$ cat config.mk
export PLATFORM = asap7
export DESIGN_NAME = requant_scheduler
export DESIGN_NICKNAME = d
export VERILOG_FILES = /design/src/rtl/cnn_pkg.sv /design/src/rtl/requant_core.sv /design/src/rtl/requant_scheduler.sv
export SDC_FILE = /design/constraint.sdc
export NUM_CORES = 1
export LEC_CHECK = 0
export ABC_CLOCK_PERIOD_IN_PS = 1030
export BUFFER_PORTS_ARGS = -buffer_cell BUFx2_ASAP7_75t_R
export CAP_MARGIN = 10
export CORE_ASPECT_RATIO = 1.1
export CORE_MARGIN = 1.2
export CORE_UTILIZATION = 40
export CORNER = BC
export CTS_CLUSTER_SIZE = 24
export DETAILED_ROUTE_END_ITERATION = 8
export GPL_ROUTABILITY_DRIVEN = 0
export GPL_TIMING_DRIVEN = 0
export SLEW_MARGIN = 15
export SYNTH_ARGS = -nofsm -noshare
export SYNTH_HDL_FRONTEND = slang
export SYNTH_SLANG_ARGS = --single-unit
$ cat constraint.sdc
# times in ps, capacitances in fF
create_clock -name clk -period 1030 [get_ports clk]
set_input_delay 154.5 -clock clk [delete_from_list [all_inputs] [get_ports clk]]
set_output_delay 154.5 -clock clk [all_outputs]
set_load 0.5 [all_outputs]
$ cat src/rtl/cnn_pkg.sv
// Shared constants and helpers for the CNN_3_3 requantization path.
package cnn_pkg;

  localparam int ACC_W     = 64;
  localparam int OUT_W     = 8;
  localparam int SH_W      = 8;
  localparam int MAX_SHIFT = 63;

  localparam int SAT_MAX   = 127;
  localparam int SAT_MIN   = -128;

  // Ceiling log2; clog2(1) is 0.
  function automatic int clog2(input int n);
    int r;
    int v;
    r = 0;
    v = n - 1;
    while (v > 0) begin
      r = r + 1;
      v = v >>> 1;
    end
    return r;
  endfunction

endpackage

$ cat src/rtl/requant_core.sv
// Combinational round-half-up arithmetic shift and saturation of one accumulator.
// The sum is formed one bit wider than the accumulator so that adding the
// rounding constant to a near-maximum positive value cannot wrap negative.
module requant_core #(
  parameter int ACC_W = cnn_pkg::ACC_W,
  parameter int OUT_W = cnn_pkg::OUT_W,
  parameter int SH_W  = cnn_pkg::SH_W
) (
  input  logic signed [ACC_W-1:0] acc_i,
  input  logic        [SH_W-1:0]  shift_i,
  output logic signed [OUT_W-1:0] res_o
);
  import cnn_pkg::*;

  localparam int SW  = clog2(MAX_SHIFT + 1);
  localparam int RIW = clog2(ACC_W + 1);
  localparam logic signed [ACC_W:0] HI = SAT_MAX;
  localparam logic signed [ACC_W:0] LO = SAT_MIN;

  logic        [SW-1:0]  sh;
  logic        [RIW-1:0] rnd_idx;
  logic signed [ACC_W:0] ext;
  logic signed [ACC_W:0] rnd;
  logic signed [ACC_W:0] sum;
  logic signed [ACC_W:0] r;

  // Clamp the shift, add half an LSB of the result, shift, then saturate.
  always_comb begin
    sh      = (shift_i > SH_W'(MAX_SHIFT)) ? SW'(MAX_SHIFT) : shift_i[SW-1:0];
    ext     = {acc_i[ACC_W-1], acc_i};
    rnd     = '0;
    rnd_idx = RIW'(sh) - RIW'(1);
    if (sh != '0) begin
      rnd[rnd_idx] = 1'b1;
    end
    sum = ext + rnd;
    r   = sum >>> sh;
    if (r > HI) begin
      res_o = OUT_W'(SAT_MAX);
    end else if (r < LO) begin
      res_o = OUT_W'(SAT_MIN);
    end else begin
      res_o = r[OUT_W-1:0];
    end
  end

endmodule

$ cat src/rtl/requant_scheduler.sv
// Shares one requantization stage between NREQ requesters: per-requester shift
// table, round-robin arbiter, and a two-entry capture/compute pipeline with a
// valid/ready output toward the activation buffer.
module requant_scheduler #(
  parameter int NREQ  = 4,
  parameter int ACC_W = cnn_pkg::ACC_W,
  parameter int OUT_W = cnn_pkg::OUT_W,
  parameter int SH_W  = cnn_pkg::SH_W
) (
  input  logic                                 clk,
  input  logic                                 rstn,
  input  logic [NREQ-1:0]                      req_valid,
  input  logic [NREQ*ACC_W-1:0]                req_acc,
  output logic [NREQ-1:0]                      req_ready,
  input  logic                                 cfg_we,
  input  logic [cnn_pkg::clog2(NREQ)-1:0]      cfg_idx,
  input  logic [SH_W-1:0]                      cfg_shift,
  output logic                                 out_valid,
  input  logic                                 out_ready,
  output logic signed [OUT_W-1:0]              out_data,
  output logic [cnn_pkg::clog2(NREQ)-1:0]      out_src,
  output logic [31:0]                          out_cnt
);
  import cnn_pkg::*;

  localparam int IW = clog2(NREQ);

  logic [SH_W-1:0]         tbl_q [NREQ];
  logic [IW-1:0]           ptr_q;

  logic                    s1_v_q;
  logic signed [ACC_W-1:0] s1_acc_q;
  logic [SH_W-1:0]         s1_sh_q;
  logic [IW-1:0]           s1_src_q;

  logic                    out_valid_q;
  logic signed [OUT_W-1:0] out_data_q;
  logic [IW-1:0]           out_src_q;
  logic [31:0]             out_cnt_q;

  logic                    s2_adv;
  logic                    s1_free;
  logic                    gnt_v;
  logic                    grant;
  logic [IW-1:0]           gnt_idx;
  logic [IW-1:0]           cand;
  logic signed [OUT_W-1:0] core_res;

  // Stage 1 may move on when stage 2 is empty or its result is being taken.
  assign s2_adv  = s1_v_q & (!out_valid_q | out_ready);
  assign s1_free = !s1_v_q | !out_valid_q | out_ready;
  assign grant   = rstn & s1_free & gnt_v;

  // Round-robin search starting one past the last granted requester.
  always_comb begin
    gnt_v   = 1'b0;
    gnt_idx = '0;
    cand    = '0;
    for (int i = 1; i <= NREQ; i++) begin
      cand = ptr_q + IW'(i);
      if (!gnt_v && req_valid[cand]) begin
        gnt_v   = 1'b1;
        gnt_idx = cand;
      end
    end
  end

  // One-hot accept toward the winning requester.
  always_comb begin
    req_ready = '0;
    if (grant) begin
      req_ready[gnt_idx] = 1'b1;
    end
  end

  // Shift table; a grant in the same cycle reads the pre-write entry.
  always_ff @(posedge clk) begin
    if (!rstn) begin
      for (int i = 0; i < NREQ; i++) begin
        tbl_q[i] <= '0;
      end
    end else if (cfg_we) begin
      tbl_q[cfg_idx] <= cfg_shift;
    end
  end

  requant_core #(
    .ACC_W (ACC_W),
    .OUT_W (OUT_W),
    .SH_W  (SH_W)
  ) u_core (
    .acc_i   (s1_acc_q),
    .shift_i (s1_sh_q),
    .res_o   (core_res)
  );

  // Capture stage, compute/output stage, RR pointer and delivery counter.
  always_ff @(posedge clk) begin
    if (!rstn) begin
      ptr_q       <= IW'(NREQ - 1);
      s1_v_q      <= 1'b0;
      s1_acc_q    <= '0;
      s1_sh_q     <= '0;
      s1_src_q    <= '0;
      out_valid_q <= 1'b0;
      out_data_q  <= '0;
      out_src_q   <= '0;
      out_cnt_q   <= '0;
    end else begin
      if (grant) begin
        s1_v_q   <= 1'b1;
        s1_acc_q <= req_acc[gnt_idx*ACC_W +: ACC_W];
        s1_sh_q  <= tbl_q[gnt_idx];
        s1_src_q <= gnt_idx;
        ptr_q    <= gnt_idx;
      end else if (s2_adv) begin
        s1_v_q <= 1'b0;
      end

      if (s2_adv) begin
        out_valid_q <= 1'b1;
        out_data_q  <= core_res;
        out_src_q   <= s1_src_q;
      end else if (out_ready) begin
        out_valid_q <= 1'b0;
      end

      if (out_valid_q && out_ready) begin
        out_cnt_q <= out_cnt_q + 32'd1;
      end
    end
  end

  assign out_valid = out_valid_q;
  assign out_data  = out_data_q;
  assign out_src   = out_src_q;
  assign out_cnt   = out_cnt_q;

endmodule

Word level (Yosys, flattened, before mapping)
Memory sizes are Yosys's and may differ from the RTL's. A register that Yosys moved wholly into a read port is not among the register bits.
Index checks and enable logic that the tools add are counted.
{ "totals": {"out_inout_bits": 47, "wordCells": 86, "memories": 1, "in_bits": 274, "ramBits": 32, "regBits": 112} }
{ "memory_table": {"columns": ["name", "depth", "width", "read_ports", "rd_ports_with_merged_regs", "wr", "line", "text"], "rows": [
  ["tbl_q", 4, 8, 1, 1, 4, "requant_scheduler.sv:28", "logic [SH_W-1:0] tbl_q [NREQ];"]
]} }
{ "classes": {"addsub": 6, "bitwise": 6, "mux": 36, "reduce_logical": 16, "order_cmp": 11, "shift": 2} }
{ "ops": {"columns": ["cell", "n"], "rows": [
  ["variable part select 256 x 9 -> 64 bit", 1],
  ["adder 64 x 65 -> 65 bit", 1],
  ["> comparator 65 x 8 -> 1 bit, second input constant", 1],
  ["less-than comparator 65 x 8 -> 1 bit, second input constant", 1],
  ["2-to-1 mux 65 bit", 1],
  [">>> shifter 65 x 6 -> 65 bit", 1],
  ["adder 32 x 1 -> 32 bit, second input constant", 1],
  ["2-to-1 mux 8 bit", 3],
  ["2-to-1 mux 1 bit", 19],
  ["less-than comparator 2 x 3 -> 1 bit, second input constant", 5],
  ["2-to-1 mux 2 bit", 5],
  ["binary-select mux 1 bit (select 2 bit)", 4],
  ["> comparator 8 x 6 -> 1 bit, second input constant", 1],
  ["less-than comparator 7 x 8 -> 1 bit, second input constant", 1],
  ["OR reduction 8 bit", 1],
  ["demux 1 bit (select 7 bit)", 1],
  ["greater-or-equal comparator 7 x 1 -> 1 bit, second input constant", 1],
  ["subtractor 6 x 1 -> 7 bit, second input constant", 1],
  ["logical AND 1 bit", 6],
  ["zero test 1 bit", 6],
  ["2-to-1 mux 6 bit", 1],
  ["nonzero test 6 bit", 1],
  ["adder 2 bit, second input constant", 2],
  ["2-to-1 mux 4 bit", 1],
  ["6 further kinds", 11]
]} }

Longest topological paths before layout
{ "depth": {"depth_word": 18, "depth_mapped": 27, "ltp_nobuf": 23} }

By module
A second synthesis with hierarchy kept.
{ "unflattened": {"cells_unflattened": 3760, "hier_area_um2": 416.798} }
{ "by_module_without_submodules": {"columns": ["mod", "cells_per_inst", "instances", "area_each_um2", "seq_area_each_um2"], "rows": [
  ["requant_core", 2691, 1, 283.552, 0.000],
  ["requant_scheduler", 1069, 1, 133.247, 44.323]
]} }

Least setup slack after synthesis
No wires, ideal clock.
{ "synth_path": {"kind": "reg2reg", "start": "register s1_sh_q[0] (read register of tbl_q)", "end": "register out_data_q[0], in the netlist out_data[0]", "setup_slack_ps": 341.5, "arrival_time_ps": 681.2, "required_ps": 1022.7, "path_buffers": 5, "synth_period_minus_slack_ps": 688.5, "path_stages_with_launch": 28, "setup_time_ps": 7.3, "cell_sequence": "DFFHQNx1 > BUFx4f > AND5x2 > XNOR2x2 > BUFx2 > BUFx2 > BUFx2 > AND3x1 > FAx1 > OR5x1 > OA21x2 > OA22x2 > AOI21x1 > OA211x2 > BUFx3 > AOI21x1 > OR3x1 > AND3x1 > OR3x1 > AND4x1 > OA222x2 > OA211x2 > OA21x2 > OR5x1 > OR5x1 > OR4x1 > AO221x2 > AO22x2"} }
{ "synth_via": {"elab_chain_cells": 13, "word_cells_on_any_way": 16, "classes_between": "add/sub (2); order compare (5); shift (1); mux (6); reduce/logical (2)"} }
{ "synth_lines": {"columns": ["item", "line", "text"], "rows": [
  ["from (decl)", "requant_scheduler.sv:33", "logic [SH_W-1:0] s1_sh_q;"],
  ["> comparator 8 x 6 -> 1 bit", "requant_core.sv:29", "sh = (shift_i > SH_W'(MAX_SHIFT)) ? SW'(MAX_SHIFT) : shift_i[SW-1:0];"],
  ["2-to-1 mux 6 bit (*)", "requant_core.sv:29", null],
  ["subtractor 6 x 1 -> 7 bit", "requant_core.sv:32", "rnd_idx = RIW'(sh) - RIW'(1);"],
  ["less-than comparator 7 x 8 -> 1 bit (not written as such) or greater-or-equal comparator 7 x 1 -> 1 bit (tied branches)", "requant_core.sv:34", "rnd[rnd_idx] = 1'b1;"],
  ["logical AND 1 bit (not written as such)", "requant_core.sv:34", null],
  ["2-to-1 mux 1 bit (not written as such)", "requant_core.sv:34", null],
  ["demux 1 bit (select 7 bit)", "requant_core.sv:34", null],
  ["2-to-1 mux 65 bit", "requant_core.sv:33", "if (sh != '0) begin"],
  ["adder 64 x 65 -> 65 bit", "requant_core.sv:36", "sum = ext + rnd;"],
  [">>> shifter 65 x 6 -> 65 bit (*)", "requant_core.sv:37", "r = sum >>> sh;"],
  ["less-than comparator 65 x 8 -> 1 bit", "requant_core.sv:40", "end else if (r < LO) begin"],
  ["2-to-1 mux 8 bit", "requant_core.sv:40", null],
  ["2-to-1 mux 8 bit (*)", "requant_core.sv:38", "if (r > HI) begin"],
  ["to (signal assigned)", "requant_scheduler.sv:122", "out_data_q <= core_res;"],
  ["to (decl)", "requant_scheduler.sv:37", "logic signed [OUT_W-1:0] out_data_q;"]
]} }
Mark *: on every way between the ends. The rest lies on a longest branch, timed or not.
A chain may end at the register's enable or synchronous reset.

Worst setup path in the final report
{ "layout_path": {"start": "register s1_sh_q[7] (read register of tbl_q)", "end": "register out_data_q[4], in the netlist out_data[4]"} }
{ "layout_via": {"elab_chain_cells": 13, "word_cells_on_any_way": 16, "classes_between": "add/sub (2); order compare (5); shift (1); mux (6); reduce/logical (2)"} }
{ "layout_lines": {"columns": ["item", "line"], "rows": [
  ["> comparator 8 x 6 -> 1 bit (*)", "requant_core.sv:29"],
  ["2-to-1 mux 6 bit (*)", "requant_core.sv:29"],
  ["subtractor 6 x 1 -> 7 bit", "requant_core.sv:32"],
  ["less-than comparator 7 x 8 -> 1 bit (not written as such) or greater-or-equal comparator 7 x 1 -> 1 bit (tied branches)", "requant_core.sv:34"],
  ["logical AND 1 bit (not written as such)", "requant_core.sv:34"],
  ["2-to-1 mux 1 bit (not written as such)", "requant_core.sv:34"],
  ["demux 1 bit (select 7 bit)", "requant_core.sv:34"],
  ["2-to-1 mux 65 bit", "requant_core.sv:33"],
  ["adder 64 x 65 -> 65 bit", "requant_core.sv:36"],
  [">>> shifter 65 x 6 -> 65 bit (*)", "requant_core.sv:37"],
  ["less-than comparator 65 x 8 -> 1 bit", "requant_core.sv:40"],
  ["2-to-1 mux 8 bit", "requant_core.sv:40"],
  ["2-to-1 mux 8 bit (*)", "requant_core.sv:38"]
]} }
Marked as above.

==> metrics.yaml <==
ios: 321
synthTopCellsByArea: "DFFHQNx1, AO21x1, AND2x2"
post_cts_resized: 0
post-route-period-util_pct: 78.7
dr_wl_m3_um: 7550
start_util_pct: 40.5
setup_viol: 0
rsz0062_at_grt: "false"
synth_nets: 3663
synth_warnings: 1
synth_compound_area_share_pct: 41.1
io_buffers: 320
path_max_fanout: 10
synth_seq_cells: 152
clock-skew-final_ps: 15.6
clkSinkCount: 152
grt_pass1_vias: 32600
wl_m4_um: 2520
vias_per_cell: 9.55
num-fill-cells: 5221
drc: 0
drv_cap: 0
synth_area_um2: 377
syn_inst: 3388
yosysTopAreaCellShare_pct: 11.8
diodes: 0
layout.nets: 4002
hold_class: "flop to flop"
outcome: "finished, final reports clean"
tns_ps: 0
end_kind: "flop"
max_freq_ghz: 1.23
syn_area_per_cell_um2: 0.111
p_per_area_nw_per_um2: 4260
cts_tree: "built"
power_mw: 1.78
period_needed_ps: 811
clk_root_buffer_cell: "BUFx8"
async_flop_share_pct: 0
drt-total-wl_um: 16200
slew-limit-headroom_pct: 62.4
grt_max_degree: 20
final_antenna_net_count: 0
hold_slack_ps: 45.4
synth-xor-area-share_pct: 4.30
dr.pass1.iters: 5
yosys.area.top_type: "DFFHQNx1"
core_um2: 931
dieArea_um2: 1100
worst-setup-path-type: "flop to flop"
grt_pass1_wl_um: 21900
cts_inserted_buffers: 17
wl_m2_um: 5090
synthFlopType: "DFFHQNx1"
grt.overflow.total: 0
crit_slowest_cell: "DFFHQNx1"
yosysUniqueCellTypes: 58
tightest_slew_ps: 120
rows: 118
power_leakage_nw: 293
dieWidth_um: 31.7
drv_slew: 0
grt_usage_pct: 17.0
htree_levels: 4
hold_viol: 0
crit_arrival_ps: 877
crit_required_ps: 1096
dp_hpwl_um: 13500
postCtsHoldBufs: 0
synth_comb_area_leader: "compound AO/OA/AOI/OAI gates"
synth_simple_gate_area_share_pct: 34.9
die_h_um: 34.6
clkTransAtPathRegs_ps: 15
worst_skew_pair.late_latency_ps: 76
synth_fa_ha_area_share_pct: 0.332
startpoint_type: "flop"
critPathMaxStageDelay_ps: 50
multi_input_area_um2: 304
ys_seq_area_share_pct: 11.8
drive_gt1_share_pct: 46.0
post-cts-setup-buffers: 0
ff_latch_area_um2: 44.3
area_delta_synth_final_pct: 11.0
cts.path.max_buffers: 2
vdd_drop_max_mv: 1.84
drt_iter0_drc: 1033
vias: 38600
wl_per_cell_um: 4.02
==> through the flow <==
| step | setup WS, ps | util [%] | area (um^2) | instances |
|---|---|---|---|---|
| 2_1_floorplan | 342 | - | 377 | 3388 |
| 3_3_place_gp | 241 | 44.0 | 409 | 4004 |
| 3_5_place_dp | 241 | 44.0 | 409 | 4004 |
| 4_1_cts | 231 | 45.0 | 419 | 4036 |
| 5_1_grt | 215 | 45.0 | 419 | 4036 |
| 6_report | 219 | 45.0 | 419 | 4036 |
==> registers in the layout (all words and copies together), names as in the netlist <==
| register | cells |
|---|---|
| s1_src_q | 2 |
| ptr_q | 2 |
| s1_sh_q | 8 |
| s1_acc_q | 64 |
| out_valid | 1 |
| out_data | 8 |
| s1_v_q | 1 |
| out_cnt | 32 |
| out_src | 2 |
| tbl_q | 32 |
==> layout make-up <==
cell class | instances | share of cell area, %
plain buffers | 273 | 5.02
clock buffers | 18 | 1.37
clock inverters | 14 | 0.871
inverters | 175 | 1.83
multi-input cells | 2788 | 72.7
flip-flops and latches | 152 | 10.6
well taps | 296 | 2.06
repair buffers | 320 | 5.57
==> critical path, delay by kind of cell, from the launching register on <==
| family | cells | cell delay [ps] |
|---|---|---|
| compound gates | 10 | 240 |
| xor+xnor | 1 | 34 |
| fa+ha+maj | 1 | 28 |
| buf+inv | 5 | 145 |
| flops | 1 | 50 |
| simple gates | 10 | 273 |
==> synth_stat cells (all sizes together), types with 52 or more instances <==
master	number
INV	175
AO32	62
OR2	92
AND4	88
OR4	85
AND3	229
DFFHQN	152
XNOR2	95
BUF	273
AO221	52
NOR2	83
AOI21	68
NAND2	181
AND2	414
OA211	117
AO21	456
OR3	131
OA21	137
OAI21	60
AO222	76
==> report_power, final <==
group / switching, mW / total (mW) / internal (mW) / leakage [nW]
logic: 0.671 / 1.18 / 0.513 / 260
clock network: 0.142 / 0.325 / 0.184 / 7.80
registers: 0.0194 / 0.272 / 0.253 / 24.8
total: 0.832 / 1.78 / 0.950 / 293
==> cells by family after synthesis <==
| family | after synthesis |
|---|---|
| adders and majority gates | 9 |
| AOI/OAI and AO/OA | 1271 |
| buffers and inverters | 448 |
| xor gates and xnor gates | 101 |
| DFF | 152 |
| and+or+nand+nor | 1407 |
==> layer usage <==
layer  share of wire (%)  vias to the layer above  track usage, %
M1                     -                    13500               -
M3                    47                     3856            33.8
M6                  0.20                       27          0.0615
M2                    31                    20500            34.2
M7                  0.39                        -           0.594
M5                   6.0                       49            6.51
M4                    16                      680            8.06
==> worst paths after layout <==
kind                                 start           to  slack [ps]  cells past startpoint
worst min-delay path            out_cnt[7]   out_cnt[8]          45                      2
worst min register to register  out_cnt[7]   out_cnt[8]          45                      2
worst max-delay path            s1_sh_q[7]  out_data[4]         219                     27
worst max register to register  s1_sh_q[7]  out_data[4]         219                     27
==> cell usage in the layout (no fill, tap or decap), types with 51 or more instances in the layout <==
cell type,Yosys,final
AND2x2,411,411
AND3x1,226,226
AND4x1,86,86
AO21x1,453,453
AO221x1,51,51
AO222x2,76,76
AO32x1,61,61
AOI21x1,68,68
BUFx2,235,555
DFFHQNx1,152,152
INVx1,174,174
NAND2x1,179,179
NOR2x1,83,83
OA211x2,117,117
OA21x2,137,137
OAI21x1,60,60
OR2x2,92,92
OR3x1,129,129
OR4x1,85,85
XNOR2x2,94,94
Power figures use the tool's default switching activity.
